File: config.mk
export PLATFORM = ihp-sg13g2
export DESIGN_NAME = tbp_cmd_issuer_flat
export DESIGN_NICKNAME = d
export VERILOG_FILES = /design/src/rtl/tbp_cmd_issuer_if.sv /design/src/rtl/tbp_cmd_issuer.sv /design/src/flat_wrapper.sv
export SDC_FILE = /design/constraint.sdc
export NUM_CORES = 1
export LEC_CHECK = 0
export ABC_AREA = 1
export BUFFER_PORTS_ARGS = -buffer_cell sg13g2_buf_2
export CAP_MARGIN = 10
export CELL_PAD_IN_SITES_DETAIL_PLACEMENT = 0
export CELL_PAD_IN_SITES_GLOBAL_PLACEMENT = 2
export CORE_ASPECT_RATIO = 0.9
export CORE_MARGIN = 17
export CORE_UTILIZATION = 35
export CTS_CLUSTER_SIZE = 5
export DETAILED_ROUTE_END_ITERATION = 12
export HOLD_SLACK_MARGIN = 0.03
export PLACE_DENSITY_LB_ADDON = 0.1
export SYNTH_ARGS = -nofsm -noshare
export SYNTH_HDL_FRONTEND = slang
export SYNTH_SLANG_ARGS = --single-unit
File: constraint.sdc
create_clock -name clk -period 3.6 [get_ports clk]
set_input_delay 0.72 -clock clk [delete_from_list [all_inputs] [get_ports clk]]
set_output_delay 0.72 -clock clk [all_outputs]
set_load 0.01 [all_outputs]
File: src/rtl/tbp_cmd_issuer_if.sv
// Command, processor-serial and response signal bundle for tbp_cmd_issuer.
// The master side is the issuer; the slave side is the command source, processor and response sink.
interface tbp_cmd_issuer_if;
    logic        cmd_valid;
    logic        cmd_ready;
    logic [2:0]  cmd_op;
    logic [7:0]  cmd_a;
    logic [7:0]  cmd_b;

    logic [7:0]  proc_data_in;
    logic [2:0]  proc_opcode;
    logic        proc_data_valid;
    logic [15:0] proc_data_out;
    logic        proc_data_ready;
    logic [3:0]  proc_status;

    logic        rsp_valid;
    logic        rsp_ready;
    logic [15:0] rsp_result;
    logic [3:0]  rsp_flags;
    logic [2:0]  rsp_op;
    logic        rsp_timeout;

    modport master (
        input  cmd_valid, cmd_op, cmd_a, cmd_b,
        input  proc_data_out, proc_data_ready, proc_status,
        input  rsp_ready,
        output cmd_ready,
        output proc_data_in, proc_opcode, proc_data_valid,
        output rsp_valid, rsp_result, rsp_flags, rsp_op, rsp_timeout
    );

    modport slave (
        output cmd_valid, cmd_op, cmd_a, cmd_b,
        output proc_data_out, proc_data_ready, proc_status,
        output rsp_ready,
        input  cmd_ready,
        input  proc_data_in, proc_opcode, proc_data_valid,
        input  rsp_valid, rsp_result, rsp_flags, rsp_op, rsp_timeout
    );
endinterface

File: src/rtl/tbp_cmd_issuer.sv
// Sequences one command at a time onto the processor serial interface (beat A, gap, optional beat B).
// It then waits for a rising data_ready or a timeout and returns the result on the response port.
module tbp_cmd_issuer #(
    parameter int unsigned OPERAND_GAP      = 4,
    parameter int unsigned TIMEOUT_CYCLES   = 256,
    parameter logic [7:0]  TWO_OPERAND_MASK = 8'hBE
) (
    input  logic             clk,
    input  logic             rst,
    tbp_cmd_issuer_if.master bus
);

    localparam int unsigned CNT_MAX = (TIMEOUT_CYCLES > OPERAND_GAP) ? TIMEOUT_CYCLES : OPERAND_GAP;
    localparam int unsigned CNT_W   = $clog2(CNT_MAX) + 1;

    typedef enum logic [2:0] {
        S_IDLE   = 3'd0,
        S_BEAT_A = 3'd1,
        S_GAP    = 3'd2,
        S_BEAT_B = 3'd3,
        S_WAIT   = 3'd4,
        S_RESP   = 3'd5
    } state_t;

    state_t             r_state,       w_state_nxt;
    logic [CNT_W-1:0]   r_cnt,         w_cnt_nxt;
    logic [2:0]         r_op,          w_op_nxt;
    logic [7:0]         r_b,           w_b_nxt;
    logic               r_ready_d;
    logic [7:0]         r_data_in,     w_data_in_nxt;
    logic [2:0]         r_opcode,      w_opcode_nxt;
    logic               r_data_valid,  w_data_valid_nxt;
    logic               r_rsp_valid,   w_rsp_valid_nxt;
    logic [15:0]        r_rsp_result,  w_rsp_result_nxt;
    logic [3:0]         r_rsp_flags,   w_rsp_flags_nxt;
    logic [2:0]         r_rsp_op,      w_rsp_op_nxt;
    logic               r_rsp_timeout, w_rsp_timeout_nxt;
    logic               w_edge;

    // Only a fresh low-to-high transition counts as a new result.
    assign w_edge = bus.proc_data_ready & ~r_ready_d;

    assign bus.cmd_ready       = (r_state == S_IDLE) & ~rst;
    assign bus.proc_data_in    = r_data_in;
    assign bus.proc_opcode     = r_opcode;
    assign bus.proc_data_valid = r_data_valid;
    assign bus.rsp_valid       = r_rsp_valid;
    assign bus.rsp_result      = r_rsp_result;
    assign bus.rsp_flags       = r_rsp_flags;
    assign bus.rsp_op          = r_rsp_op;
    assign bus.rsp_timeout     = r_rsp_timeout;

    always_ff @(posedge clk or posedge rst) begin
        if (rst) begin
            r_state       <= S_IDLE;
            r_cnt         <= '0;
            r_op          <= '0;
            r_b           <= '0;
            r_ready_d     <= 1'b0;
            r_data_in     <= '0;
            r_opcode      <= '0;
            r_data_valid  <= 1'b0;
            r_rsp_valid   <= 1'b0;
            r_rsp_result  <= '0;
            r_rsp_flags   <= '0;
            r_rsp_op      <= '0;
            r_rsp_timeout <= 1'b0;
        end else begin
            r_state       <= w_state_nxt;
            r_cnt         <= w_cnt_nxt;
            r_op          <= w_op_nxt;
            r_b           <= w_b_nxt;
            r_ready_d     <= bus.proc_data_ready;
            r_data_in     <= w_data_in_nxt;
            r_opcode      <= w_opcode_nxt;
            r_data_valid  <= w_data_valid_nxt;
            r_rsp_valid   <= w_rsp_valid_nxt;
            r_rsp_result  <= w_rsp_result_nxt;
            r_rsp_flags   <= w_rsp_flags_nxt;
            r_rsp_op      <= w_rsp_op_nxt;
            r_rsp_timeout <= w_rsp_timeout_nxt;
        end
    end

    // Next-state and next-output values; outputs are loaded when entering the state that shows them.
    always_comb begin
        w_state_nxt       = r_state;
        w_cnt_nxt         = r_cnt;
        w_op_nxt          = r_op;
        w_b_nxt           = r_b;
        w_data_in_nxt     = r_data_in;
        w_opcode_nxt      = r_opcode;
        w_data_valid_nxt  = 1'b0;
        w_rsp_valid_nxt   = r_rsp_valid;
        w_rsp_result_nxt  = r_rsp_result;
        w_rsp_flags_nxt   = r_rsp_flags;
        w_rsp_op_nxt      = r_rsp_op;
        w_rsp_timeout_nxt = r_rsp_timeout;

        case (r_state)
            S_IDLE: begin
                if (bus.cmd_valid) begin
                    w_op_nxt         = bus.cmd_op;
                    w_b_nxt          = bus.cmd_b;
                    w_data_in_nxt    = bus.cmd_a;
                    w_opcode_nxt     = bus.cmd_op;
                    w_data_valid_nxt = 1'b1;
                    w_state_nxt      = S_BEAT_A;
                end
            end
            S_BEAT_A: begin
                w_cnt_nxt   = '0;
                w_state_nxt = TWO_OPERAND_MASK[r_op] ? S_GAP : S_WAIT;
            end
            S_GAP: begin
                if (r_cnt == CNT_W'(OPERAND_GAP - 1)) begin
                    w_data_in_nxt    = r_b;
                    w_data_valid_nxt = 1'b1;
                    w_state_nxt      = S_BEAT_B;
                end else begin
                    w_cnt_nxt = r_cnt + CNT_W'(1);
                end
            end
            S_BEAT_B: begin
                w_cnt_nxt   = '0;
                w_state_nxt = S_WAIT;
            end
            S_WAIT: begin
                // A result arriving in the expiry cycle takes priority over the timeout.
                if (w_edge) begin
                    w_rsp_result_nxt  = bus.proc_data_out;
                    w_rsp_flags_nxt   = bus.proc_status;
                    w_rsp_timeout_nxt = 1'b0;
                    w_rsp_op_nxt      = r_op;
                    w_rsp_valid_nxt   = 1'b1;
                    w_state_nxt       = S_RESP;
                end else if (r_cnt == CNT_W'(TIMEOUT_CYCLES - 1)) begin
                    w_rsp_result_nxt  = '0;
                    w_rsp_flags_nxt   = '0;
                    w_rsp_timeout_nxt = 1'b1;
                    w_rsp_op_nxt      = r_op;
                    w_rsp_valid_nxt   = 1'b1;
                    w_state_nxt       = S_RESP;
                end else begin
                    w_cnt_nxt = r_cnt + CNT_W'(1);
                end
            end
            S_RESP: begin
                if (bus.rsp_ready) begin
                    w_rsp_valid_nxt = 1'b0;
                    w_state_nxt     = S_IDLE;
                end
            end
            default: w_state_nxt = S_IDLE;
        endcase
    end

endmodule

File: src/flat_wrapper.sv
// flat-port wrapper written by rule: the top's interface ports become plain ports
module tbp_cmd_issuer_flat 
#(
    parameter int unsigned OPERAND_GAP      = 4,
    parameter int unsigned TIMEOUT_CYCLES   = 256,
    parameter logic [7:0]  TWO_OPERAND_MASK = 8'hBE
)
  (clk, rst, bus_cmd_valid, bus_cmd_op, bus_cmd_a, bus_cmd_b, bus_proc_data_out, bus_proc_data_ready, bus_proc_status, bus_rsp_ready, bus_cmd_ready, bus_proc_data_in, bus_proc_opcode, bus_proc_data_valid, bus_rsp_valid, bus_rsp_result, bus_rsp_flags, bus_rsp_op, bus_rsp_timeout);
  tbp_cmd_issuer_if bus_i ();
  input  logic clk;
  input  logic rst;
  input wire logic [$bits(bus_i.cmd_valid)-1:0] bus_cmd_valid;
  input wire logic [$bits(bus_i.cmd_op)-1:0] bus_cmd_op;
  input wire logic [$bits(bus_i.cmd_a)-1:0] bus_cmd_a;
  input wire logic [$bits(bus_i.cmd_b)-1:0] bus_cmd_b;
  input wire logic [$bits(bus_i.proc_data_out)-1:0] bus_proc_data_out;
  input wire logic [$bits(bus_i.proc_data_ready)-1:0] bus_proc_data_ready;
  input wire logic [$bits(bus_i.proc_status)-1:0] bus_proc_status;
  input wire logic [$bits(bus_i.rsp_ready)-1:0] bus_rsp_ready;
  output wire logic [$bits(bus_i.cmd_ready)-1:0] bus_cmd_ready;
  output wire logic [$bits(bus_i.proc_data_in)-1:0] bus_proc_data_in;
  output wire logic [$bits(bus_i.proc_opcode)-1:0] bus_proc_opcode;
  output wire logic [$bits(bus_i.proc_data_valid)-1:0] bus_proc_data_valid;
  output wire logic [$bits(bus_i.rsp_valid)-1:0] bus_rsp_valid;
  output wire logic [$bits(bus_i.rsp_result)-1:0] bus_rsp_result;
  output wire logic [$bits(bus_i.rsp_flags)-1:0] bus_rsp_flags;
  output wire logic [$bits(bus_i.rsp_op)-1:0] bus_rsp_op;
  output wire logic [$bits(bus_i.rsp_timeout)-1:0] bus_rsp_timeout;
  assign bus_i.cmd_valid = bus_cmd_valid;
  assign bus_i.cmd_op = bus_cmd_op;
  assign bus_i.cmd_a = bus_cmd_a;
  assign bus_i.cmd_b = bus_cmd_b;
  assign bus_i.proc_data_out = bus_proc_data_out;
  assign bus_i.proc_data_ready = bus_proc_data_ready;
  assign bus_i.proc_status = bus_proc_status;
  assign bus_i.rsp_ready = bus_rsp_ready;
  assign bus_cmd_ready = bus_i.cmd_ready;
  assign bus_proc_data_in = bus_i.proc_data_in;
  assign bus_proc_opcode = bus_i.proc_opcode;
  assign bus_proc_data_valid = bus_i.proc_data_valid;
  assign bus_rsp_valid = bus_i.rsp_valid;
  assign bus_rsp_result = bus_i.rsp_result;
  assign bus_rsp_flags = bus_i.rsp_flags;
  assign bus_rsp_op = bus_i.rsp_op;
  assign bus_rsp_timeout = bus_i.rsp_timeout;
  tbp_cmd_issuer #(.OPERAND_GAP(OPERAND_GAP), .TIMEOUT_CYCLES(TIMEOUT_CYCLES), .TWO_OPERAND_MASK(TWO_OPERAND_MASK)) u_core (.clk(clk), .rst(rst), .bus(bus_i));
endmodule
# After elaboration in Yosys (flattened, before gate mapping)
# Memories as Yosys holds them, arrays and structs flattened.
# Cells that the tools add are included.
[totals] register_bits=58 romBits=8 input_bits=44 out_inout_bits=38 wordCells=74 memories=1
[memory_table] memory="(name not given)" words=8 word_bits=1 rd=1 rd_ports_with_merged_regs=0 wr=0 line="tbp_cmd_issuer.sv:113" rtl="w_state_nxt = TWO_OPERAND_MASK[r_op] ? S_GAP : S_WAIT;"
[op_classes] add_sub_neg=1 n_lt_le_gt_ge=1 n_eq_ne=14 mux=29 bitwise=4 n_reduce_logical=12
[op_table] operator="two-way mux 16 bit" count=2
[op_table] operator="two-way mux 9 bit" count=3
[op_table] operator="case mux 9 bit (3 select lines)" count=1
[op_table] operator="two-way mux 3 bit" count=8
[op_table] operator="case mux 3 bit (6 select lines)" count=1
[op_table] operator="two-way mux 8 bit" count=2
[op_table] operator="case mux 8 bit (2 select lines)" count=1
[op_table] operator="!= test 2 bit, second input constant" count=5
[op_table] operator="adder 9 x 1 -> 9 bit, second input constant" count=1
[op_table] operator="equality test 9 x 2 -> 1 bit, second input constant" count=1
[op_table] operator="equality test 9 x 8 -> 1 bit, second input constant" count=1
[op_table] operator="two-way mux 4 bit" count=2
[op_table] operator="AND reduction 4 bit" count=2
[op_table] operator="two-way mux 1 bit" count=7
[op_table] operator="equality test 3 x 2 -> 1 bit, second input constant" count=2
[op_table] operator="equality test 3 bit, second input constant" count=2
[op_table] operator="AND reduction 3 bit" count=2
[op_table] operator="nonzero test 2 bit" count=3
[op_table] operator="< comparator 3 x 4 -> 1 bit, second input constant" count=1
[op_table] operator="case mux 1 bit (2 select lines)" count=2
[op_table] operator="AND reduction 2 bit" count=2
[op_table] operator="equality test 3 x 1 -> 1 bit, second input constant" count=1
[op_table] operator="zero test 3 bit" count=1
[op_table] operator="!= test 3 x 1 -> 1 bit, second input constant" count=1
[op_table] operator="other kinds (5)" count=7

# Logic depth before layout (Yosys ltp)
# Gate-level depths: netlist of run 1.
[logic_depth] ltp_word=4 depth_mapped=10

# Worst setup path before layout of run 1
# Ideal clock, no wire load.
[synth_path] path_kind="input port to output port" from="in rst" to="out bus_cmd_ready" t_arrival_ns=0.808 t_required_ns=2.880 slack_ns=2.072 path_stages=1 path_buffers=0 cell_sequence="nor2_1"
[synth_between] elab_chain_cells=2
[synth_lines] element="from (decl)" line="flat_wrapper.sv:11" rtl="input logic rst;"
[synth_lines] element="NOT 1 bit" line="tbp_cmd_issuer.sv:43" rtl="assign bus.cmd_ready = (r_state == S_IDLE) & ~rst;"
[synth_lines] element="bitwise AND 1 bit" line="tbp_cmd_issuer.sv:43"
[synth_lines] element="to (decl)" line="flat_wrapper.sv:20" rtl="output wire logic [$bits(bus_i.cmd_ready)-1:0] bus_cmd_ready;"
# Every way passes these cells.

# Worst setup path in the final report of run 1
[layout_path] from="reg u_core.r_state[2]" to="out bus_cmd_ready"
[layout_between] elab_chain_cells=2
[layout_lines] element="from (decl)" line="tbp_cmd_issuer.sv:25" rtl="state_t r_state, w_state_nxt;"
[layout_lines] element="from (signal assigned)" line="tbp_cmd_issuer.sv:69" rtl="r_state <= w_state_nxt;"
[layout_lines] element="zero test 3 bit" line="tbp_cmd_issuer.sv:43"
[layout_lines] element="bitwise AND 1 bit" line="tbp_cmd_issuer.sv:43"
# Every way passes these cells.

==> impl_metrics.yaml, run 1 <==
run_status:
  status: "complete, but fails checks"
  violations: "fanout limit"
cts:
  ctsHoldBuffers: 0
  htree_levels: 4
  cts_buffer_depth: 2
  clockRootBuffer: "buf_4"
  cts.repair.resized: 0
  cts_buffers: 17
  cts_tree: "built"
  clock_latency_ns: 0.33
  clk_pin_slew_ns: 0.03
  postCtsSetupBuffers: 0
  cts_sinks: 58
logic_synthesis:
  ys_types: 21
  synth_comb_area_leader: "simple AND/OR/NAND/NOR gates"
  synth_area_per_cell_um2: 15.8
  ys_seq_area_frac: 0.598
  synthMuxAreaShare: 0.00382
  ys_ff_latch: 58
  syn_area_mm2: 0.00475
  synth_simple_gate_area_frac: 0.198
  ys_top_cells_by_count: "dfrbpq_1 (58), inv_1 (51), nand2_1 (42)"
  synth_xor_area_frac: 0
  yosysMostFrequentCell: "dfrbpq_1"
  synth_top_cell_by_area: "dfrbpq_1"
  synthesis.instances: 301
  ys.flop_type: "dfrbpq_1"
  synth_top_area_frac: 0.598
  ys_warn_count: 1
  synth_area_leaders: "dfrbpq_1 (60%), a21oi_1 (7.4%), nand2_1 (6.4%)"
  synth_compound_area_frac: 0.123
  mappedNetlistNets: 345
sta:
  fin_tns_setup_ns: 0
  drv_fanout: 1
  setup_viol: 0
  timing.slew.headroom: 0.897
  min_period_ns: 1.68
  finalClockSkew_ns: 0.00370
  tightest_slew_ns: 0.259
  post-route-period-util: 0.465
  fmax_mhz: 597
  drv_slew: 0
  hold_viol: 0
  rsz0062_at_grt: "false"
  hold_slack_ns: 0.288
global_routing:
  track_usage: 0.0582
  grt_pass1_wl_um: 14900
  antenna_found_initial: 0
  grt_pass1_vias: 2413
  grt_max_degree: 17
  overflow: 0
critical_path:
  crit_type: "flop to output pin"
  rr_worst_depth: 10
  r2r_start: "u_core.r_cnt[1]$_DFFE_PP0P_"
  cp.arrival_ns: 0.96
  critical-path-top-delay-family: "simple AND/OR/NAND/NOR gates"
  r2r_slack_ns: 2.04
  worstPathCellList: "nor2_1 > nand2_1 > nor2_1 > buf_2"
  cpMaxStageDelayCell: "dfrbpq_1"
  endpoint_kind: "output pin"
  cp_max_fo: 4
  r2r_end: "u_core.bus.rsp_op[2]$_DFFE_PP0P_"
  cp_num_buf_inv: 1
  max_stage_delay_ns: 0.19
  crit_required_ns: 2.88
  startpoint_type: "flop"
  cpMostUsedCell: "nor2_1"
min_path:
  hold_depth: 2
  whs_endpoint: "u_core.r_b[7]$_DFFE_PP0P_"
  worstHoldPathType: "flop to flop"
  min_from: "u_core.r_b[7]$_DFFE_PP0P_"
placed_design:
  port_buffers: 81
  gp_congestion: 0.478
  hpwl_um: 7400
power:
  vdd_drop_max_mv: 11.6
  p_total_mw: 2.42
  p_per_area_mw_per_mm2: 403
  p_leak_nw: 462
flow_run:
  cap_violations: 0
floorplan:
  core.rowCount: 28
  die-area_mm2: 0.0227
  die_w_um: 157
  ios: 82
  tapCellCount: 0
  initial_core_util: 0.367
  coreArea_mm2: 0.0130
  die-height_um: 145
detailed_routing:
  ant_nets: 0
  drt_iter0_drc: 117
  routed_wl_um: 9380
  wl_per_cell_um: 22.3
  dr.pass1.iters: 4
  vias_per_cell: 5.28
  drc: 0
  vias: 2219
finish:
  antenna_cells: 0
  drive_gt1_frac: 0.255
  nets: 460
  syn_to_final_growth_pct: 26.5
==> worst max path at each step <==
stage / start / to / cells after the start
floorplan: rst / u_core.bus.proc_data_in[0]$_DFFE_PP0P_ / 1
global route: u_core.r_state[2]$_DFFE_PP0P_ / bus_cmd_ready / 4
CTS: u_core.r_state[2]$_DFFE_PP0P_ / bus_cmd_ready / 4
detailed placement: rst / u_core.bus.rsp_result[3]$_DFFE_PP0P_ / 5
finish: u_core.r_state[2]$_DFFE_PP0P_ / bus_cmd_ready / 4
global placement: rst / u_core.bus.rsp_result[3]$_DFFE_PP0P_ / 5
==> routing by layer <==
layer / wire length, um / share of wire / track usage
Metal3: 4390 / 0.47 / 0.102
Metal4: 26 / 0.0028 / 0
Metal2: 4960 / 0.53 / 0.134
Metal5: 0 / 0 / 0
==> final cells by class <==
class | count | area (um^2)
sequential | 58 | 2840
timing repair buffer | 105 | 909
clock inverter | 6 | 32.7
clock buffer | 17 | 392
fill | 819 | 6950
inverter | 52 | 288
multi-input combinational | 182 | 1550
==> kinds of logic after synthesis <==
logic type | count (synthesis)
AND/OR/NAND/NOR | 117
AO/OA/AOI/OAI | 64
flip-flops | 58
buffers and inverters | 61
multiplexers | 1
==> where the power goes <==
group	switching (mW)	internal, mW
clock network	0.185	0.339
logic	0.341	0.249
registers	0.0826	1.22
==> worst min-delay path: stages, from the launching register on <==
cell      delay [ns]
dfrbpq_1        0.17
inv_1           0.04
a21oi_1         0.05
==> state kept, by name (all words and copies together), names as in the netlist <==
register,count
u_core.bus.proc_data_in,8
u_core.bus.proc_data_valid,1
u_core.bus.rsp_flags,4
u_core.bus.rsp_op,3
u_core.bus.rsp_result,16
u_core.bus.rsp_timeout,1
u_core.bus.rsp_valid,1
u_core.r_b,8
u_core.r_cnt,9
u_core.r_op,3
u_core.r_ready_d,1
u_core.r_state,3
==> per-stage QoR <==
| step | instance area (um^2) | worst slack, ns | std cells | util |
|---|---|---|---|---|
| final | 6010 | 1.92 | 420 | 0.464 |
| after global routing | 6010 | 1.82 | 420 | 0.464 |
| after CTS | 6010 | 1.89 | 420 | 0.464 |
| after detailed placement | 5580 | 1.84 | 397 | 0.431 |
| after global placement | 5580 | 1.87 | 397 | 0.431 |
| after floorplan | 4750 | 1.66 | 301 | - |
==> cell usage in the layout, fill, tap and decap left out <==
| master | netlist | layout |
|---|---|---|
| buf_2 | 2 | 81 |
| dfrbpq_1 | 58 | 58 |
| inv_1 | 51 | 57 |
| nand2_1 | 42 | 42 |
| nor2_1 | 40 | 40 |
| a21oi_1 | 39 | 39 |
| o21ai_1 | 24 | 24 |
| buf_1 | 6 | 24 |
| nand3_1 | 18 | 18 |
| buf_8 | 0 | 16 |
| nand2_2 | 4 | 4 |
| nor3_1 | 3 | 3 |
| nor2b_2 | 2 | 2 |
| nor4_1 | 2 | 2 |
| nand4_1 | 2 | 2 |
| nand2b_1 | 2 | 2 |
| inv_4 | 1 | 1 |
| nor3_2 | 1 | 1 |
| nor2b_1 | 1 | 1 |
| a21oi_2 | 1 | 1 |
| mux2_1 | 1 | 1 |
| buf_4 | 1 | 1 |
Note: power is estimated with default switching activity, not from simulation.
==> run 2: changes to the inputs <==
--- a/config.mk
+++ b/config.mk
@@ -12,7 +12,7 @@
 export CELL_PAD_IN_SITES_GLOBAL_PLACEMENT = 2
 export CORE_ASPECT_RATIO = 0.9
 export CORE_MARGIN = 17
-export CORE_UTILIZATION = 35
+export CORE_UTILIZATION = 30
 export CTS_CLUSTER_SIZE = 5
 export DETAILED_ROUTE_END_ITERATION = 12
 export HOLD_SLACK_MARGIN = 0.03
==> constraint.sdc (replaced) <==
create_clock -name clk -period 1.3 [get_ports clk]
set_input_delay 0.26 -clock clk [delete_from_list [all_inputs] [get_ports clk]]
set_output_delay 0.26 -clock clk [all_outputs]
set_load 0.01 [all_outputs]
==> run 2 against run 1 <==
- the run still ends with fanout limit unresolved
- routed wire length is 6.8% higher
- clock-buffer cell count did not move
- flip-flop and latch count unchanged
- combinational power increased to 3.2 times the previous value
- setup slack worse by 1.8 ns
- cell area increased by 6.6%
- total power grew to 2.9 times the previous value
- die area grew 13%
- core utilization down 5.0 points
- sequential share of layout area down 2.8 points
- first-iteration DRC count fell by 41%
- largest power group unchanged
==> impl_metrics.yaml, run 2 (same netlist as run 1, synthesis figures left out) <==
cts:
  clockRootBuffer: "buf_4"
  cts_tree: "built"
  clk_pin_slew_ns: 0.03
  cts_buffers: 17
  cts_buffer_depth: 2
  htree_levels: 4
  cts_sinks: 58
  clock_latency_ns: 0.33
critical_path:
  cp_max_fo: 4
  r2r_end: "u_core.bus.rsp_op[1]$_DFFE_PP0P_"
  endpoint_kind: "output pin"
  cp.arrival_ns: 0.96
  r2r_slack_ns: 0.08
  rr_worst_depth: 10
  crit_path_end: "bus_cmd_ready"
  cp-startpoint: "u_core.r_state[2]$_DFFE_PP0P_"
  crit_type: "flop to output pin"
  startpoint_type: "flop"
  crit_required_ns: 1.04
  r2r_start: "u_core.r_cnt[1]$_DFFE_PP0P_"
finish:
  final_cell_mix: "buf_2 (88), inv_1 (56), dfrbpq_1 (55)"
  largest_reg_flops: 16
  syn_to_final_growth_pct: 34.8
  antenna_cells: 0
  drive_gt1_frac: 0.305
  regArea_mm2: 0.00285
  final_cells: 440
  num-fill-cells: 992
  final_common_cell: "buf_2"
  multiInputGateArea_mm2: 0.00158
  nets: 480
placed_design:
  pre_cts_slack_ns: 0.0397
  gp_congestion: 0.543
  hpwl_um: 7690
  port_buffers: 81
  dpl.cell_count: 407
sta:
  setup_ws_ns: 0.0791
  min_period_ns: 1.22
  post-route-period-util: 0.939
  setup_viol: 0
  drv_slew: 0
  finalClockSkew_ns: 0.00523
  fmax_mhz: 819
  rsz0062_at_grt: "true"
  tightest_slew_ns: 0.225
  timing.slew.headroom: 0.910
  drv_fanout: 1
  hold_viol: 0
power:
  vdd_drop_max_mv: 6.87
  p_leak_nw: 600
  p_per_area_mw_per_mm2: 1090
detailed_routing:
  drc: 0
  vias_per_cell: 5.27
  route.metal3.wl_um: 4910
  dr.pass1.iters: 4
  routed_wl_um: 10000
  vias: 2317
  drt_iter0_drc: 69
  dr.max_layer_used: "Metal4"
  wl_per_cell_um: 22.8
  drt-metal2-wl_um: 5080
  ant_nets: 0
  metal4_length_um: 21
floorplan:
  ios: 82
  initial_core_util: 0.307
  die_w_um: 167
  die-height_um: 153
  core.rowCount: 31
  die-area_mm2: 0.0256
  coreArea_mm2: 0.0155
  tapCellCount: 0
global_routing:
  track_usage: 0.0552
  grt_pass1_vias: 2474
  grt_pass1_wl_um: 15600
  grt_max_degree: 17
  antenna_found_initial: 0
  overflow: 0
run_status:
  status: "complete, but fails checks"
  violations: "fanout limit"
min_path:
  hold_depth: 3
  worstHoldPathType: "input port to flop"
flow_run:
  cap_violations: 0
==> run 2: cell types whose count changed in the layout (fill, tap and decap cells not counted), moves of 3 or more <==
cell | previous run | this run
dfrbpq_2 | 0 | 3
dfrbpq_1 | 58 | 55
buf_8 | 16 | 22
buf_2 | 81 | 88
==> run 2: worst min path at each step <==
stage / slack (ns) / endpoint / start
floorplan: 0.27 / u_core.r_b[0]$_DFFE_PP0P_ / u_core.r_b[0]$_DFFE_PP0P_
global placement: 0.28 / u_core.r_b[3]$_DFFE_PP0P_ / u_core.r_b[3]$_DFFE_PP0P_
CTS: 0.08 / u_core.bus.rsp_result[5]$_DFFE_PP0P_ / bus_proc_data_out[5]
finish: 0.09 / u_core.bus.rsp_flags[2]$_DFFE_PP0P_ / bus_proc_status[2]
detailed placement: 0.28 / u_core.r_b[4]$_DFFE_PP0P_ / u_core.r_b[4]$_DFFE_PP0P_
global route: 0.07 / u_core.bus.rsp_result[14]$_DFFE_PP0P_ / bus_proc_data_out[14]
==> run 2: critical path, cell delays in order (launching register included) <==
cell      delay [ns]
dfrbpq_1        0.20
nor2_1          0.14
nand2_1         0.12
nor2_1          0.07
buf_2           0.10
==> run 2: metrics by stage <==
step | area [um^2] | setup TNS (ns) | total power, mW | hold slack [ns] | util
2_1_floorplan | 4750 | 0 | 4.59 | 0.269 | -
3_3_place_gp | 5770 | 0 | 5.43 | 0.280 | 0.373
3_5_place_dp | 5770 | 0 | 5.44 | 0.283 | 0.373
4_1_cts | 6210 | 0 | 6.96 | 0.0776 | 0.402
5_1_grt | 6400 | -0.253 | 7.42 | 0.0709 | 0.414
6_report | 6400 | 0 | 6.99 | 0.0943 | 0.414
==> run 2: repair_timing <==
| action | 4_1_cts | 5_1_grt |
|---|---|---|
| hold endpoints to repair | 1 | 0 |
| setup buffers | 0 | 9 |
| setup endpoints to repair | 0 | 38 |
| hold buffers | 1 | 0 |
| gates resized for setup | 0 | 16 |
==> run 2: cell type report <==
class | count | area share
Multi-Input combinational cell | 182 | 0.246
Clock buffer | 17 | 0.0612
Inverter | 52 | 0.0453
Sequential cell | 58 | 0.444
Clock inverter | 6 | 0.00510
Timing Repair Buffer | 125 | 0.197
==> run 2: power by group <==
group          switching, mW  internal (mW)  total (mW)
Sequential             0.221           3.39        3.61
Clock                  0.547          0.939        1.49
Combinational           1.01          0.880        1.89
Total                   1.78           5.21        6.99
==> run 2: metal layers <==
metal   global-route usage  vias to the layer above
Metal5                   0                        -
Metal2               0.128                     1028
Metal3              0.0969                        6
Metal1                   -                     1283
Metal4                   0                        0
==> run 3: changes to the inputs <==
--- a/config.mk
+++ b/config.mk
@@ -16,7 +16,7 @@
 export CTS_CLUSTER_SIZE = 5
 export DETAILED_ROUTE_END_ITERATION = 12
 export HOLD_SLACK_MARGIN = 0.03
-export PLACE_DENSITY_LB_ADDON = 0.1
+export PLACE_DENSITY = 0.89
 export SYNTH_ARGS = -nofsm -noshare
 export SYNTH_HDL_FRONTEND = slang
 export SYNTH_SLANG_ARGS = --single-unit
==> run 3 against run 2 <==
- the flow still finishes with violations (fanout limit)
- first-iteration DRC count increased by 29%
- global-route usage is 0.34 points lower
- total power decreased by 0.42%
- flip-flop and latch count is the same
- clock skew grew 0.0023 ns
- sequential share of layout area grew 0.75 points
- critical path depth up 6
- clock-buffer cell count did not move
- via count rose by 1.4%
- register-to-register slack improved by 0.02 ns
==> impl_metrics.yaml, run 3 (same netlist as run 1, synthesis figures left out) <==
detailed_routing:
  ant_nets: 0
  routed_wl_um: 9680
  drc: 0
  wl_per_cell_um: 21.7
  dr.pass1.iters: 4
  drt_iter0_drc: 89
  vias: 2349
  vias_per_cell: 5.26
floorplan:
  ios: 82
  die-area_mm2: 0.0256
  die_w_um: 167
  tapCellCount: 0
  die-height_um: 153
  initial_core_util: 0.307
  core.rowCount: 31
  coreArea_mm2: 0.0155
cts:
  htree_levels: 4
  clk_pin_slew_ns: 0.03
  clockRootBuffer: "buf_4"
  cts_tree: "built"
  cts_buffer_depth: 2
  cts_buffers: 17
  cts_sinks: 58
  clock_latency_ns: 0.33
sta:
  tightest_slew_ns: 0.229
  timing.slew.headroom: 0.909
  fmax_mhz: 832
  fin_tns_setup_ns: 0
  drv_slew: 0
  rsz0062_at_grt: "true"
  drv_fanout: 1
  setup_viol: 0
  hold_slack_ns: 0.0967
  hold_viol: 0
  setup_ws_ns: 0.0980
  finalClockSkew_ns: 0.00758
  post-route-period-util: 0.925
  min_period_ns: 1.20
global_routing:
  antenna_found_initial: 0
  grt_pass1_vias: 2448
  track_usage: 0.0519
  grt_pass1_wl_um: 15000
  overflow: 0
  grt_max_degree: 17
critical_path:
  cpMaxStageDelayCell: "dfrbpq_2"
  cpMostUsedCell: "nand2_2"
  crit_type: "flop to flop"
  r2r_slack_ns: 0.1
  startpoint_type: "flop"
  cp-startpoint: "u_core.r_cnt[0]$_DFFE_PP0P_"
  critical-path-top-delay-family: "simple AND/OR/NAND/NOR gates"
  r2r_end: "u_core.r_cnt[1]$_DFFE_PP0P_"
  endpoint_kind: "flop"
  cp.arrival_ns: 1.41
  crit_required_ns: 1.51
  cp_num_buf_inv: 1
  rr_worst_depth: 10
  worstPathCellList: "nand2_2 > nor3_2 > nand3_1 > nor2b_2 > nand3_1 > nand2_2 > nand2_2 > buf_1 > nor2_1 > a21oi_1"
  crit_path_end: "u_core.r_cnt[1]$_DFFE_PP0P_"
  cp_max_fo: 5
  r2r_start: "u_core.r_cnt[0]$_DFFE_PP0P_"
  max_stage_delay_ns: 0.20
  path_depth: 10
finish:
  fin_util: 0.408
  stdcell_area_mm2: 0.00630
  final_common_cell: "buf_2"
  antenna_cells: 0
  final_cell_mix: "buf_2 (88), inv_1 (55), dfrbpq_1 (54)"
  num-fill-cells: 975
  final_cells: 447
  nets: 487
  drive_gt1_frac: 0.286
  largest_reg_flops: 16
  regArea_mm2: 0.00285
  syn_to_final_growth_pct: 32.6
  multiInputGateArea_mm2: 0.00156
power:
  clockPowerShare: 0.211
  power.switching_mw: 1.77
  switching_share: 0.255
  p_leak_nw: 607
  vdd_drop_max_mv: 12.8
  seq_power_share: 0.521
  p_per_area_mw_per_mm2: 1100
  internal-power_mw: 5.18
  p_total_mw: 6.96
  comb_power_share: 0.268
placed_design:
  port_buffers: 81
  dpl.cell_count: 409
  pre_cts_slack_ns: 0.0551
  placed_cell_area_mm2: 0.00571
  hpwl_um: 7460
  gp_congestion: 0.532
min_path:
  worstHoldPathType: "input port to flop"
flow_run:
  cap_violations: 0
run_status:
  status: "complete, but fails checks"
  violations: "fanout limit"
[run 3: cell type report]
type                            instances  area share
Clock buffer                           17      0.0622
Timing Repair Buffer                  132       0.187
Multi-Input combinational cell        182       0.247
Clock inverter                          6     0.00518
Sequential cell                        58       0.452
Inverter                               52      0.0463
[run 3: worst min-delay path by stage]
stage	depth (start not counted)	endpoint	slack, ns	startpoint
4_1_cts	3	u_core.bus.rsp_result[13]$_DFFE_PP0P_	0.09	bus_proc_data_out[13]
3_5_place_dp	2	u_core.r_b[5]$_DFFE_PP0P_	0.29	u_core.r_b[5]$_DFFE_PP0P_
5_1_grt	3	u_core.bus.rsp_flags[1]$_DFFE_PP0P_	0.07	bus_proc_status[1]
2_1_floorplan	2	u_core.r_b[0]$_DFFE_PP0P_	0.27	u_core.r_b[0]$_DFFE_PP0P_
3_3_place_gp	2	u_core.r_b[5]$_DFFE_PP0P_	0.28	u_core.r_b[5]$_DFFE_PP0P_
6_report	3	u_core.bus.rsp_result[11]$_DFFE_PP0P_	0.1	bus_proc_data_out[11]
[run 3: worst reg2reg max path: stages, from the launching register on]
cell,delay [ns]
dfrbpq_2,0.20
nand2_2,0.07
nor3_2,0.09
nand3_1,0.12
nor2b_2,0.10
nand3_1,0.13
nand2_2,0.09
nand2_2,0.10
buf_1,0.09
nor2_1,0.07
a21oi_1,0.04
[run 3: repair_timing]
action                                 in CTS  in global routing
setup buffers                               0                 14
endpoints found under the hold margin       1                  0
setup endpoints to repair                   0                 36
hold buffers                                1                  0
resized for setup                           0                 13
[run 3: power by group through the flow]
stage          clock, mW  combinational (mW)  sequential, mW
2_1_floorplan          0               0.895            3.69
3_3_place_gp           0                1.71            3.62
3_5_place_dp           0                1.74            3.64
4_1_cts             1.50                1.75            3.62
5_1_grt             1.57                2.11            3.69
6_report            1.47                1.86            3.63
[run 3: per-layer routing]
layer	vias up	track usage	wire length, um
Metal3	23	0.0931	4770
Metal4	0	0	83
Metal2	1030	0.117	4830
Metal1	1296	-	-
Metal5	-	0	0
